--- config.mk ---
export PLATFORM = ihp-sg13g2
export DESIGN_NAME = exec_unit_seq
export DESIGN_NICKNAME = d
export VERILOG_FILES = /design/src/rtl/exec_pkg.sv /design/src/rtl/exec_unit_seq_mul.sv /design/src/rtl/exec_unit_seq.sv
export SDC_FILE = /design/constraint.sdc
export NUM_CORES = 2
export LEC_CHECK = 0
export BUFFER_PORTS_ARGS = -buffer_cell sg13g2_buf_4
export CAP_MARGIN = 20
export CORE_MARGIN = 17
export CORE_UTILIZATION = 55
export DETAILED_ROUTE_END_ITERATION = 8
export PLACE_DENSITY = 0.73
export SLEW_MARGIN = 10
export SYNTH_ARGS = -nofsm -noshare
export SYNTH_HDL_FRONTEND = slang
export SYNTH_SLANG_ARGS = --single-unit
--- constraint.sdc ---
create_clock -name clk -period 4.21 [get_ports clk]
set_input_delay 0.2105 -clock clk [delete_from_list [all_inputs] [get_ports clk]]
set_output_delay 0.2105 -clock clk [all_outputs]
set_load 0.005 [all_outputs]
--- src/rtl/exec_pkg.sv ---
// exec_pkg: opcodes, instruction field positions, FSM states and flag indices for exec_unit_seq
package exec_pkg;
  localparam logic [4:0] OP_MOVSGPR = 5'd0;
  localparam logic [4:0] OP_MOV     = 5'd1;
  localparam logic [4:0] OP_ADD     = 5'd2;
  localparam logic [4:0] OP_SUB     = 5'd3;
  localparam logic [4:0] OP_MUL     = 5'd4;
  localparam logic [4:0] OP_OR      = 5'd5;
  localparam logic [4:0] OP_AND     = 5'd6;
  localparam logic [4:0] OP_XOR     = 5'd7;
  localparam logic [4:0] OP_XNOR    = 5'd8;
  localparam logic [4:0] OP_NAND    = 5'd9;
  localparam logic [4:0] OP_NOR     = 5'd10;
  localparam logic [4:0] OP_NOT     = 5'd11;
  localparam logic [4:0] OP_COUNT   = 5'd12;
  localparam int OPER_LSB     = 27;
  localparam int RD_LSB       = 22;
  localparam int RS1_LSB      = 17;
  localparam int IMM_MODE_BIT = 16;
  localparam int RS2_LSB      = 11;
  localparam int FLAG_S = 3;
  localparam int FLAG_Z = 2;
  localparam int FLAG_V = 1;
  localparam int FLAG_C = 0;
  typedef enum logic [1:0] {S_IDLE, S_EXEC, S_MUL, S_WB} state_t;
endpackage

--- src/rtl/exec_unit_seq_mul.sv ---
// seq_mul: unsigned shift-add multiplier, one multiplier bit per cycle LSB first, done pulses the cycle after the last step
module seq_mul #(
  parameter int DATA_W = 16
) (
  input  logic                  clk,
  input  logic                  rst_n,
  input  logic                  start,
  input  logic [DATA_W-1:0]     a,
  input  logic [DATA_W-1:0]     b,
  output logic                  busy,
  output logic                  done,
  output logic [2*DATA_W-1:0]   product
);
  localparam int CW = $clog2(DATA_W);
  logic [2*DATA_W-1:0] p_q, p_d;
  logic [DATA_W-1:0] mc_q, mc_d;
  logic [CW-1:0] cnt_q, cnt_d;
  logic busy_q, busy_d, done_q, done_d;
  logic [DATA_W:0] sum;
  always_comb begin
    sum = {1'b0, p_q[2*DATA_W-1:DATA_W]} + (p_q[0] ? {1'b0, mc_q} : '0);
    p_d = p_q;
    mc_d = mc_q;
    cnt_d = cnt_q;
    busy_d = busy_q;
    done_d = 1'b0;
    if (start && !busy_q) begin
      p_d = {{DATA_W{1'b0}}, b};
      mc_d = a;
      cnt_d = '0;
      busy_d = 1'b1;
    end else if (busy_q) begin
      p_d = {sum, p_q[DATA_W-1:1]};
      cnt_d = cnt_q + 1'b1;
      busy_d = cnt_q != CW'(DATA_W - 1);
      done_d = !busy_d;
    end
  end
  always_ff @(posedge clk or negedge rst_n) begin
    if (!rst_n) begin
      p_q <= '0;
      mc_q <= '0;
      cnt_q <= '0;
      busy_q <= 1'b0;
      done_q <= 1'b0;
    end else begin
      p_q <= p_d;
      mc_q <= mc_d;
      cnt_q <= cnt_d;
      busy_q <= busy_d;
      done_q <= done_d;
    end
  end
  assign busy = busy_q;
  assign done = done_q;
  assign product = p_q;
endmodule

--- src/rtl/exec_unit_seq.sv ---
// exec_unit_seq: handshaked execute/writeback core with register file, 1-cycle ALU and iterative MUL
module exec_unit_seq
  import exec_pkg::*;
#(
  parameter int DATA_W   = 16,
  parameter int NUM_REGS = 32,
  localparam int REG_AW  = (NUM_REGS > 1) ? $clog2(NUM_REGS) : 1
) (
  input  logic              clk,
  input  logic              rst_n,
  input  logic              in_valid,
  output logic              in_ready,
  input  logic [31:0]       in_ir,
  output logic              out_valid,
  output logic [4:0]        out_rdst,
  output logic [DATA_W-1:0] out_data,
  output logic              out_illegal,
  output logic [3:0]        flags,
  output logic [DATA_W-1:0] sgpr,
  input  logic [REG_AW-1:0] dbg_addr,
  output logic [DATA_W-1:0] dbg_data
);
  localparam logic [5:0] NR = 6'(NUM_REGS);
  localparam int M = DATA_W - 1;
  state_t state_q, state_d;
  logic [4:0] op_q, op_d, rd_q, rd_d;
  logic im_q, im_d, ill_q, ill_d;
  logic [DATA_W-1:0] a_q, a_d, b_q, b_d, sgpr_q, sgpr_d, out_data_q, out_data_d;
  logic [DATA_W-1:0] gpr_q [NUM_REGS];
  logic [DATA_W-1:0] gpr_d [NUM_REGS];
  logic [3:0] flags_q, flags_d;
  logic out_valid_q, out_valid_d, out_illegal_q, out_illegal_d;
  logic [4:0] out_rdst_q, out_rdst_d;
  logic [4:0] acc_op, acc_rd, acc_rs1, acc_rs2;
  logic acc_im, use_s1, use_s2, acc_ill, mul_start, mul_busy, mul_done;
  logic [2*DATA_W-1:0] mul_p;
  logic [DATA_W:0] sum, diff;
  logic [DATA_W-1:0] src, alu_res;
  logic alu_v, alu_c;
  assign acc_op  = in_ir[OPER_LSB +: 5];
  assign acc_rd  = in_ir[RD_LSB +: 5];
  assign acc_rs1 = in_ir[RS1_LSB +: 5];
  assign acc_rs2 = in_ir[RS2_LSB +: 5];
  assign acc_im  = in_ir[IMM_MODE_BIT];
  // Only register fields the opcode actually reads can make it illegal
  assign use_s1  = acc_op != OP_MOVSGPR && !((acc_op == OP_MOV || acc_op == OP_NOT) && acc_im);
  assign use_s2  = !acc_im && (acc_op inside {[OP_ADD:OP_NOR]});
  assign acc_ill = acc_op >= OP_COUNT || {1'b0, acc_rd} >= NR ||
                   (use_s1 && {1'b0, acc_rs1} >= NR) || (use_s2 && {1'b0, acc_rs2} >= NR);
  always_comb begin
    sum = {1'b0, a_q} + {1'b0, b_q};
    diff = {1'b0, a_q} - {1'b0, b_q};
    src = im_q ? b_q : a_q;
    alu_res = '0;
    alu_v = 1'b0;
    alu_c = 1'b0;
    case (op_q)
      OP_MOVSGPR: alu_res = sgpr_q;
      OP_MOV:     alu_res = src;
      OP_ADD: begin
        alu_res = sum[M:0];
        alu_c = sum[DATA_W];
        alu_v = (a_q[M] == b_q[M]) && (sum[M] != a_q[M]);
      end
      OP_SUB: begin
        alu_res = diff[M:0];
        alu_c = diff[DATA_W];
        alu_v = (a_q[M] != b_q[M]) && (diff[M] != a_q[M]);
      end
      OP_OR:      alu_res = a_q | b_q;
      OP_AND:     alu_res = a_q & b_q;
      OP_XOR:     alu_res = a_q ^ b_q;
      OP_XNOR:    alu_res = ~(a_q ^ b_q);
      OP_NAND:    alu_res = ~(a_q & b_q);
      OP_NOR:     alu_res = ~(a_q | b_q);
      OP_NOT:     alu_res = ~src;
      default:    alu_res = '0;
    endcase
  end
  always_comb begin
    state_d = state_q;
    op_d = op_q;
    rd_d = rd_q;
    im_d = im_q;
    ill_d = ill_q;
    a_d = a_q;
    b_d = b_q;
    gpr_d = gpr_q;
    sgpr_d = sgpr_q;
    flags_d = flags_q;
    out_valid_d = 1'b0;
    out_illegal_d = 1'b0;
    out_rdst_d = out_rdst_q;
    out_data_d = out_data_q;
    mul_start = 1'b0;
    case (state_q)
      S_IDLE: if (in_valid) begin
        op_d = acc_op;
        rd_d = acc_rd;
        im_d = acc_im;
        ill_d = acc_ill;
        a_d = gpr_q[in_ir[RS1_LSB +: REG_AW]];
        b_d = acc_im ? DATA_W'(in_ir[15:0]) : gpr_q[in_ir[RS2_LSB +: REG_AW]];
        mul_start = acc_op == OP_MUL && !acc_ill;
        state_d = mul_start ? S_MUL : S_EXEC;
      end
      S_EXEC: begin
        state_d = S_IDLE;
        out_valid_d = 1'b1;
        out_illegal_d = ill_q;
        out_rdst_d = rd_q;
        if (!ill_q) begin
          gpr_d[rd_q[REG_AW-1:0]] = alu_res;
          out_data_d = alu_res;
          flags_d[FLAG_S] = alu_res[M];
          flags_d[FLAG_Z] = alu_res == '0;
          flags_d[FLAG_V] = alu_v;
          flags_d[FLAG_C] = alu_c;
        end
      end
      S_MUL: if (mul_done && !mul_busy) state_d = S_WB;
      S_WB: begin
        state_d = S_IDLE;
        out_valid_d = 1'b1;
        out_rdst_d = rd_q;
        out_data_d = mul_p[M:0];
        gpr_d[rd_q[REG_AW-1:0]] = mul_p[M:0];
        sgpr_d = mul_p[2*DATA_W-1:DATA_W];
        flags_d = {mul_p[2*DATA_W-1], mul_p == '0, 2'b00};
      end
      default: state_d = S_IDLE;
    endcase
  end
  seq_mul #(.DATA_W(DATA_W)) u_mul (
    .clk(clk), .rst_n(rst_n), .start(mul_start), .a(a_d), .b(b_d),
    .busy(mul_busy), .done(mul_done), .product(mul_p)
  );
  always_ff @(posedge clk or negedge rst_n) begin
    if (!rst_n) begin
      state_q <= S_IDLE;
      op_q <= '0;
      rd_q <= '0;
      im_q <= 1'b0;
      ill_q <= 1'b0;
      a_q <= '0;
      b_q <= '0;
      gpr_q <= '{default: '0};
      sgpr_q <= '0;
      flags_q <= '0;
      out_valid_q <= 1'b0;
      out_illegal_q <= 1'b0;
      out_rdst_q <= '0;
      out_data_q <= '0;
    end else begin
      state_q <= state_d;
      op_q <= op_d;
      rd_q <= rd_d;
      im_q <= im_d;
      ill_q <= ill_d;
      a_q <= a_d;
      b_q <= b_d;
      gpr_q <= gpr_d;
      sgpr_q <= sgpr_d;
      flags_q <= flags_d;
      out_valid_q <= out_valid_d;
      out_illegal_q <= out_illegal_d;
      out_rdst_q <= out_rdst_d;
      out_data_q <= out_data_d;
    end
  end
  assign in_ready = state_q == S_IDLE;
  assign out_valid = out_valid_q;
  assign out_illegal = out_illegal_q;
  assign out_rdst = out_rdst_q;
  assign out_data = out_data_q;
  assign flags = flags_q;
  assign sgpr = sgpr_q;
  assign dbg_data = gpr_q[dbg_addr];
endmodule

After elaboration in Yosys (flattened, before gate mapping). Cells that the tools add are included.

Output and inout bits: 60. Word-level logic and storage cells: 157. Register bits: 655. Bits of input ports: 40.

Equality and inequality tests: 22. Bitwise logic cells: 11. Order comparisons: 6. Add/subtract/negate cells: 4. Reduce and logical (&&, ||, !) cells: 19. Mux-type cells: 45.

Operator list (number): $bwmux W512 (2); $pmux W512 S2 (1); $mux W512 (1); $bmux W16 S5 (3); $mux W16 (15); $pmux W16 S11 (1); $demux W16 S5 (1); $mux W32 (2); $not A16 Y16 (4); $logic_not A32 Y1 (1); $pmux W16 S2 (1); $ge A6 B6 Y1 const B (4); $not A5 Y6 (4); $eq A5 B3 Y1 const B (4); $eq A5 B4 Y1 const B (4); $add A16 B16 Y17 (1); $add A16 B17 Y17 (1); $sub A16 B16 Y17 (1); $and A16 B16 Y16 (1); $logic_not A16 Y1 (1); $or A16 B16 Y16 (1); $xor A16 B16 Y16 (1); $mux W4 (3); $eq A5 B2 Y1 const B (2); other kinds (22) (47).

Depth between registers and ports, before layout.
Depth after elaboration: 8. Mapped depth: 17. Mapped depth without buffers: 11.

Hierarchy. A second synthesis with hierarchy kept.

Cell total of the unflattened synthesis: 3423. Area, all modules: 76292.2 µm².

Modules (own cells, without submodules): exec_unit_seq (area an instance 70629.9 µm², times used 1, seq. area each 29442.3 µm², cells each 3061); seq_mul (area an instance 5662.2 µm², times used 1, seq. area each 2645.4 µm², cells each 362).

Worst setup path after synthesis. No wires, ideal clock.

Path type: flip-flop to flip-flop. From: register b_q[0]. To: register flags_q[2] (netlist: flags[2]). Required time: 4.083 ns. Cell stages (with the launch flop): 15. Period minus slack after synthesis: 1.994 ns. Path buffers: 3. Arrival time: 1.867 ns. Path slack: 2.216 ns. Library setup time: 0.127 ns. Cell sequence: dfrbpq_1 > buf_16 > nor2b_1 > a221oi_1 > a21o_1 > buf_1 > and2_1 > buf_1 > a221oi_1 > mux2_1 > a221oi_1 > nand2_1 > or4_1 > or4_1 > o21ai_1.

Word-level cells in the longest chain between the ends: 6. Elaborated cells between the ends (all ways): 14. Those cells by class: add/sub (2); mux (4); bitwise (7); reduce/logical (1).

RTL lines: from (decl) (line exec_unit_seq.sv:28) `logic [DATA_W-1:0] a_q, a_d, b_q, b_d, sgpr_q, sgpr_d, out_data_q, out_data_d;`; from (signal assigned) (line exec_unit_seq.sv:146) `b_q <= '0;`; from (signal assigned) (line exec_unit_seq.sv:161) `b_q <= b_d;`; branches (longest 2 deep; another with $sub A16 B16 Y17); $pmux W16 S11 * (line exec_unit_seq.sv:57) `case (op_q)`; $logic_not A16 Y1 * (line exec_unit_seq.sv:116) `flags_d[FLAG_Z] = alu_res == '0;`; $mux W4 * (line exec_unit_seq.sv:112) `if (!ill_q) begin`; $pmux W4 S2 * (line exec_unit_seq.sv:96) `case (state_q)`; to (signal assigned) (line exec_unit_seq.sv:164) `flags_q <= flags_d;`; to (decl) (line exec_unit_seq.sv:31) `logic [3:0] flags_q, flags_d;`.

Mark *: on every way between the ends. The select of a mux whose other input is x is not followed. A chain may end at the register's enable or synchronous reset.

Final worst setup path.
From: register op_q[1]. To: register gpr_q[447] in the netlist's numbering.

Word-level cells in the longest chain between the ends: 5. Elaborated cells between the ends (all ways): 15. Those cells by class: eq/ne (10); mux (4); reduce/logical (1).

RTL lines: from (decl) (line exec_unit_seq.sv:26) `logic [4:0] op_q, op_d, rd_q, rd_d;`; from (signal assigned) (line exec_unit_seq.sv:156) `op_q <= op_d;`; $eq A5 B4 Y1, or another cell as far along (line exec_unit_seq.sv:57); $pmux W16 S11 * (line exec_unit_seq.sv:57); $bwmux W512 * (line exec_unit_seq.sv:113) `gpr_d[rd_q[REG_AW-1:0]] = alu_res;`; $mux W512 * (line exec_unit_seq.sv:112); $pmux W512 S2 * (line exec_unit_seq.sv:96); to (signal assigned) (line exec_unit_seq.sv:162) `gpr_q <= gpr_d;`; to (decl) (line exec_unit_seq.sv:29) `logic [DATA_W-1:0] gpr_q [NUM_REGS];`.

Every way passes the cells marked *; elsewhere a longest branch is shown, timed or not. The select of a mux whose other input is x is not followed.

==> results.py <==
metrics = {
    "run_status": {
        "outcome": "finished with violations",
        "failed_checks": "fanout limit",
    },
    "synthesis": {
        "yosysWarnings": 1,
        "syn_inst": 3444,
        "synth-seq-cells": 655,
        "avgSynthCellArea_sq_um": 22.4,
        "ys.flop_type": "dfrbpq_1",
        "netlist_area_sq_um": 77100,
        "ys_types": 37,
        "syn-num-nets": 3484,
        "seq_area_frac_synth_pct": 41.6,
    },
    "route": {
        "drtIter0Drc": 2699,
        "via_per_inst": 8.64,
        "wl_um": 190000,
        "vias": 32300,
        "firstDrtPassIters": 5,
        "drc": 0,
        "ant_nets": 0,
        "wl_per_cell_um": 51.0,
    },
    "worst_setup_path": {
        "cp.required_ps": 4440,
        "worst_r2r_startpoint": "op_q[1]$_DFFE_PN0P_",
        "cp_max_fo": 8,
        "crit_chain": "nand2b_1 -> nor4_1 -> buf_1 -> buf_1 -> a221oi_1 -> a21o_1 -> nand4_1 -> a221oi_1 -> and3_2 -> nor2_1 -> buf_1 -> buf_1 -> buf_1 -> mux2_1",
        "crit_path_start": "op_q[1]$_DFFE_PN0P_",
        "max_stage_delay_ps": 540,
        "path_buf_inv": 5,
        "crit_top_cell": "buf_1",
        "start_kind": "flip-flop",
        "cp_top_family": "simple AND/OR/NAND/NOR gates",
        "r2r_setup_slack_ps": 1090,
        "cpMaxStageDelayCell": "nor4_1",
        "crit_type": "flip-flop to flip-flop",
        "worst_setup_path_end_kind": "flip-flop",
        "arrival_ps": 3350,
    },
    "timing": {
        "slew_viol_final": 0,
        "tns_ps": 0,
        "finalCritPeriodShare_pct": 74.1,
        "skew_ps": 26.7,
        "drv_fanout": 1,
        "worst_slew_pin_slew_ps": 738,
        "fin_crit_ps": 3120,
        "finalSetupViolations": 0,
        "maxSlewHeadroom_pct": 70.5,
        "fmax_ghz": 0.321,
        "rsz0062_at_grt": "false",
        "hold_violations": 0,
    },
    "place": {
        "gp_congestion": 0.548,
        "placed_cell_area_sq_um": 78000,
        "portBuffers": 99,
        "placed_cells": 3608,
        "hpwl_um": 144000,
    },
    "clock_network": {
        "tritoncts": "built",
        "clk_pin_slew_ps": 30,
        "cts_made_buffers": 99,
        "htreeDepth": 4,
        "clkLatencyLatePin_ps": 360,
        "cts_root_buffer": "buf_16",
        "cts_sinks": 655,
        "cts_hold_buf": 9,
        "cts_setup_buffers": 0,
        "clockBufferDepth": 3,
        "cts_resized": 0,
    },
    "global_routing": {
        "antenna_found_initial": 0,
        "grt_pass1_vias": 31700,
        "grt_max_degree": 17,
        "overflow": 0,
        "grt_first_pass_wirelength_um": 274000,
        "grt_usage_pct": 14.4,
    },
    "layout": {
        "stdcell_count": 3733,
        "syn_to_final_growth_pct": 8.09,
        "layout_common_cells": "dfrbpq_1 (655), mux2_1 (636), buf_1 (527), mux4_1 (470), nand2_1 (191)",
        "mostFrequentLayoutCell": "dfrbpq_1",
        "drive_gt1_share_pct": 6.35,
        "fin_area_sq_um": 83300,
        "fin_nets": 3759,
    },
    "die": {
        "die-area_sq_um": 167000,
        "dieWidth_um": 408,
        "start_util_pct": 55.6,
        "nWellTaps": 0,
        "num_rows": 98,
        "die_y_um": 408,
        "core_sq_um": 139000,
        "num_io_pins": 100,
    },
    "power_and_ir_drop": {
        "p_leak_nw": 4080,
        "vdd_drop_max_mv": 5.60,
        "p_per_area_nw_per_um2": 280,
    },
    "hold_path": {
        "hold_path_class": "input port to flip-flop",
        "hold_start": "in_ir[30]",
    },
    "flow_run": {
        "maxCapViolCount": 0,
    },
}
-- report_power, final --
group | total [mW] | internal, mW | switching (mW)
Combinational | 5.48 | 2.92 | 2.56
Sequential | 11.9 | 10.7 | 1.20
Clock | 5.89 | 3.89 | 2.00
Total | 23.3 | 17.5 | 5.76
-- area by class of cell --
class / instances / area [sq um]
Antenna cell: 1 / 5.44
Clock buffer: 113 / 5130
Clock inverter: 1 / 5.44
Fill cell: 6396 / 55200
Inverter: 46 / 256
Multi-Input combinational cell: 2272 / 40300
Sequential cell: 655 / 32100
Timing Repair Buffer: 645 / 5510
-- tightest hold or removal path, cell delays in order --
cell and delay (ps):
buf_4 60, nand2_1 40, o21ai_1 50
-- flip-flops by register name, indices dropped and copies added, names as in the netlist, 16 cells and up --
register,flops
u_mul.mc_q,16
u_mul.product,32
gpr_q,512
b_q,16
out_data,16
a_q,16
sgpr,16
-- synth_stat cells (all sizes together), types with 27 or more instances --
cell type | n | share of area (%)
a21oi | 134 | 1.6
a221oi | 38 | 0.72
a22oi | 33 | 0.46
and2 | 33 | 0.39
buf | 471 | 5.7
dfrbpq | 655 | 42
inv | 46 | 0.33
mux2 | 636 | 15
mux4 | 470 | 23
nand2 | 191 | 1.8
nand2b | 41 | 0.49
nand3 | 84 | 0.99
nor2 | 149 | 1.4
nor2b | 63 | 0.76
nor3 | 47 | 0.58
o21ai | 190 | 2.2
xnor2 | 27 | 0.51
-- layer usage --
metal   global-route usage [%]  routed length, um
Metal2                    35.5              93600
Metal3                    22.4              82400
Metal5                       0                551
Metal4                    1.20              13900
-- stage by stage --
step	worst slack [ps]	utilization [%]	hold WS [ps]	power [mW]
after floorplan	2220	-	191	15.9
after global placement	1310	56.3	283	17.1
after detailed placement	1150	56.3	295	17.3
after CTS	1150	60.1	0.399	23.1
after global routing	887	60.1	2.17	24.0
final	1090	60.1	61.7	23.3
-- kinds of logic (layout without fill, tap and decap cells) --
kind of cell    Yosys count  after routing  synth area share (%)
compound gates          411            411                  5.29
xor+xnor                 50             50                 0.942
buf+inv                 517            805                  6.06
flops                   655            655                  41.6
mux                    1106           1106                  38.2
other cells               0              1                     0
simple gates            705            705                  7.87
-- worst paths after layout --
kind | to | depth (start not counted)
min reg2reg | u_mul.cnt_q[3]$_DFFE_PN0P_ | 2
min in group asynchronous | gpr_q[468]$_DFFE_PN0P_ | 2
min | op_q[3]$_DFFE_PN0P_ | 3
max | gpr_q[447]$_DFFE_PN0P_ | 14
max in group asynchronous | gpr_q[111]$_DFFE_PN0P_ | 7
max reg2reg | gpr_q[447]$_DFFE_PN0P_ | 14
No activity file was read; power rests on OpenSTA's default activity.
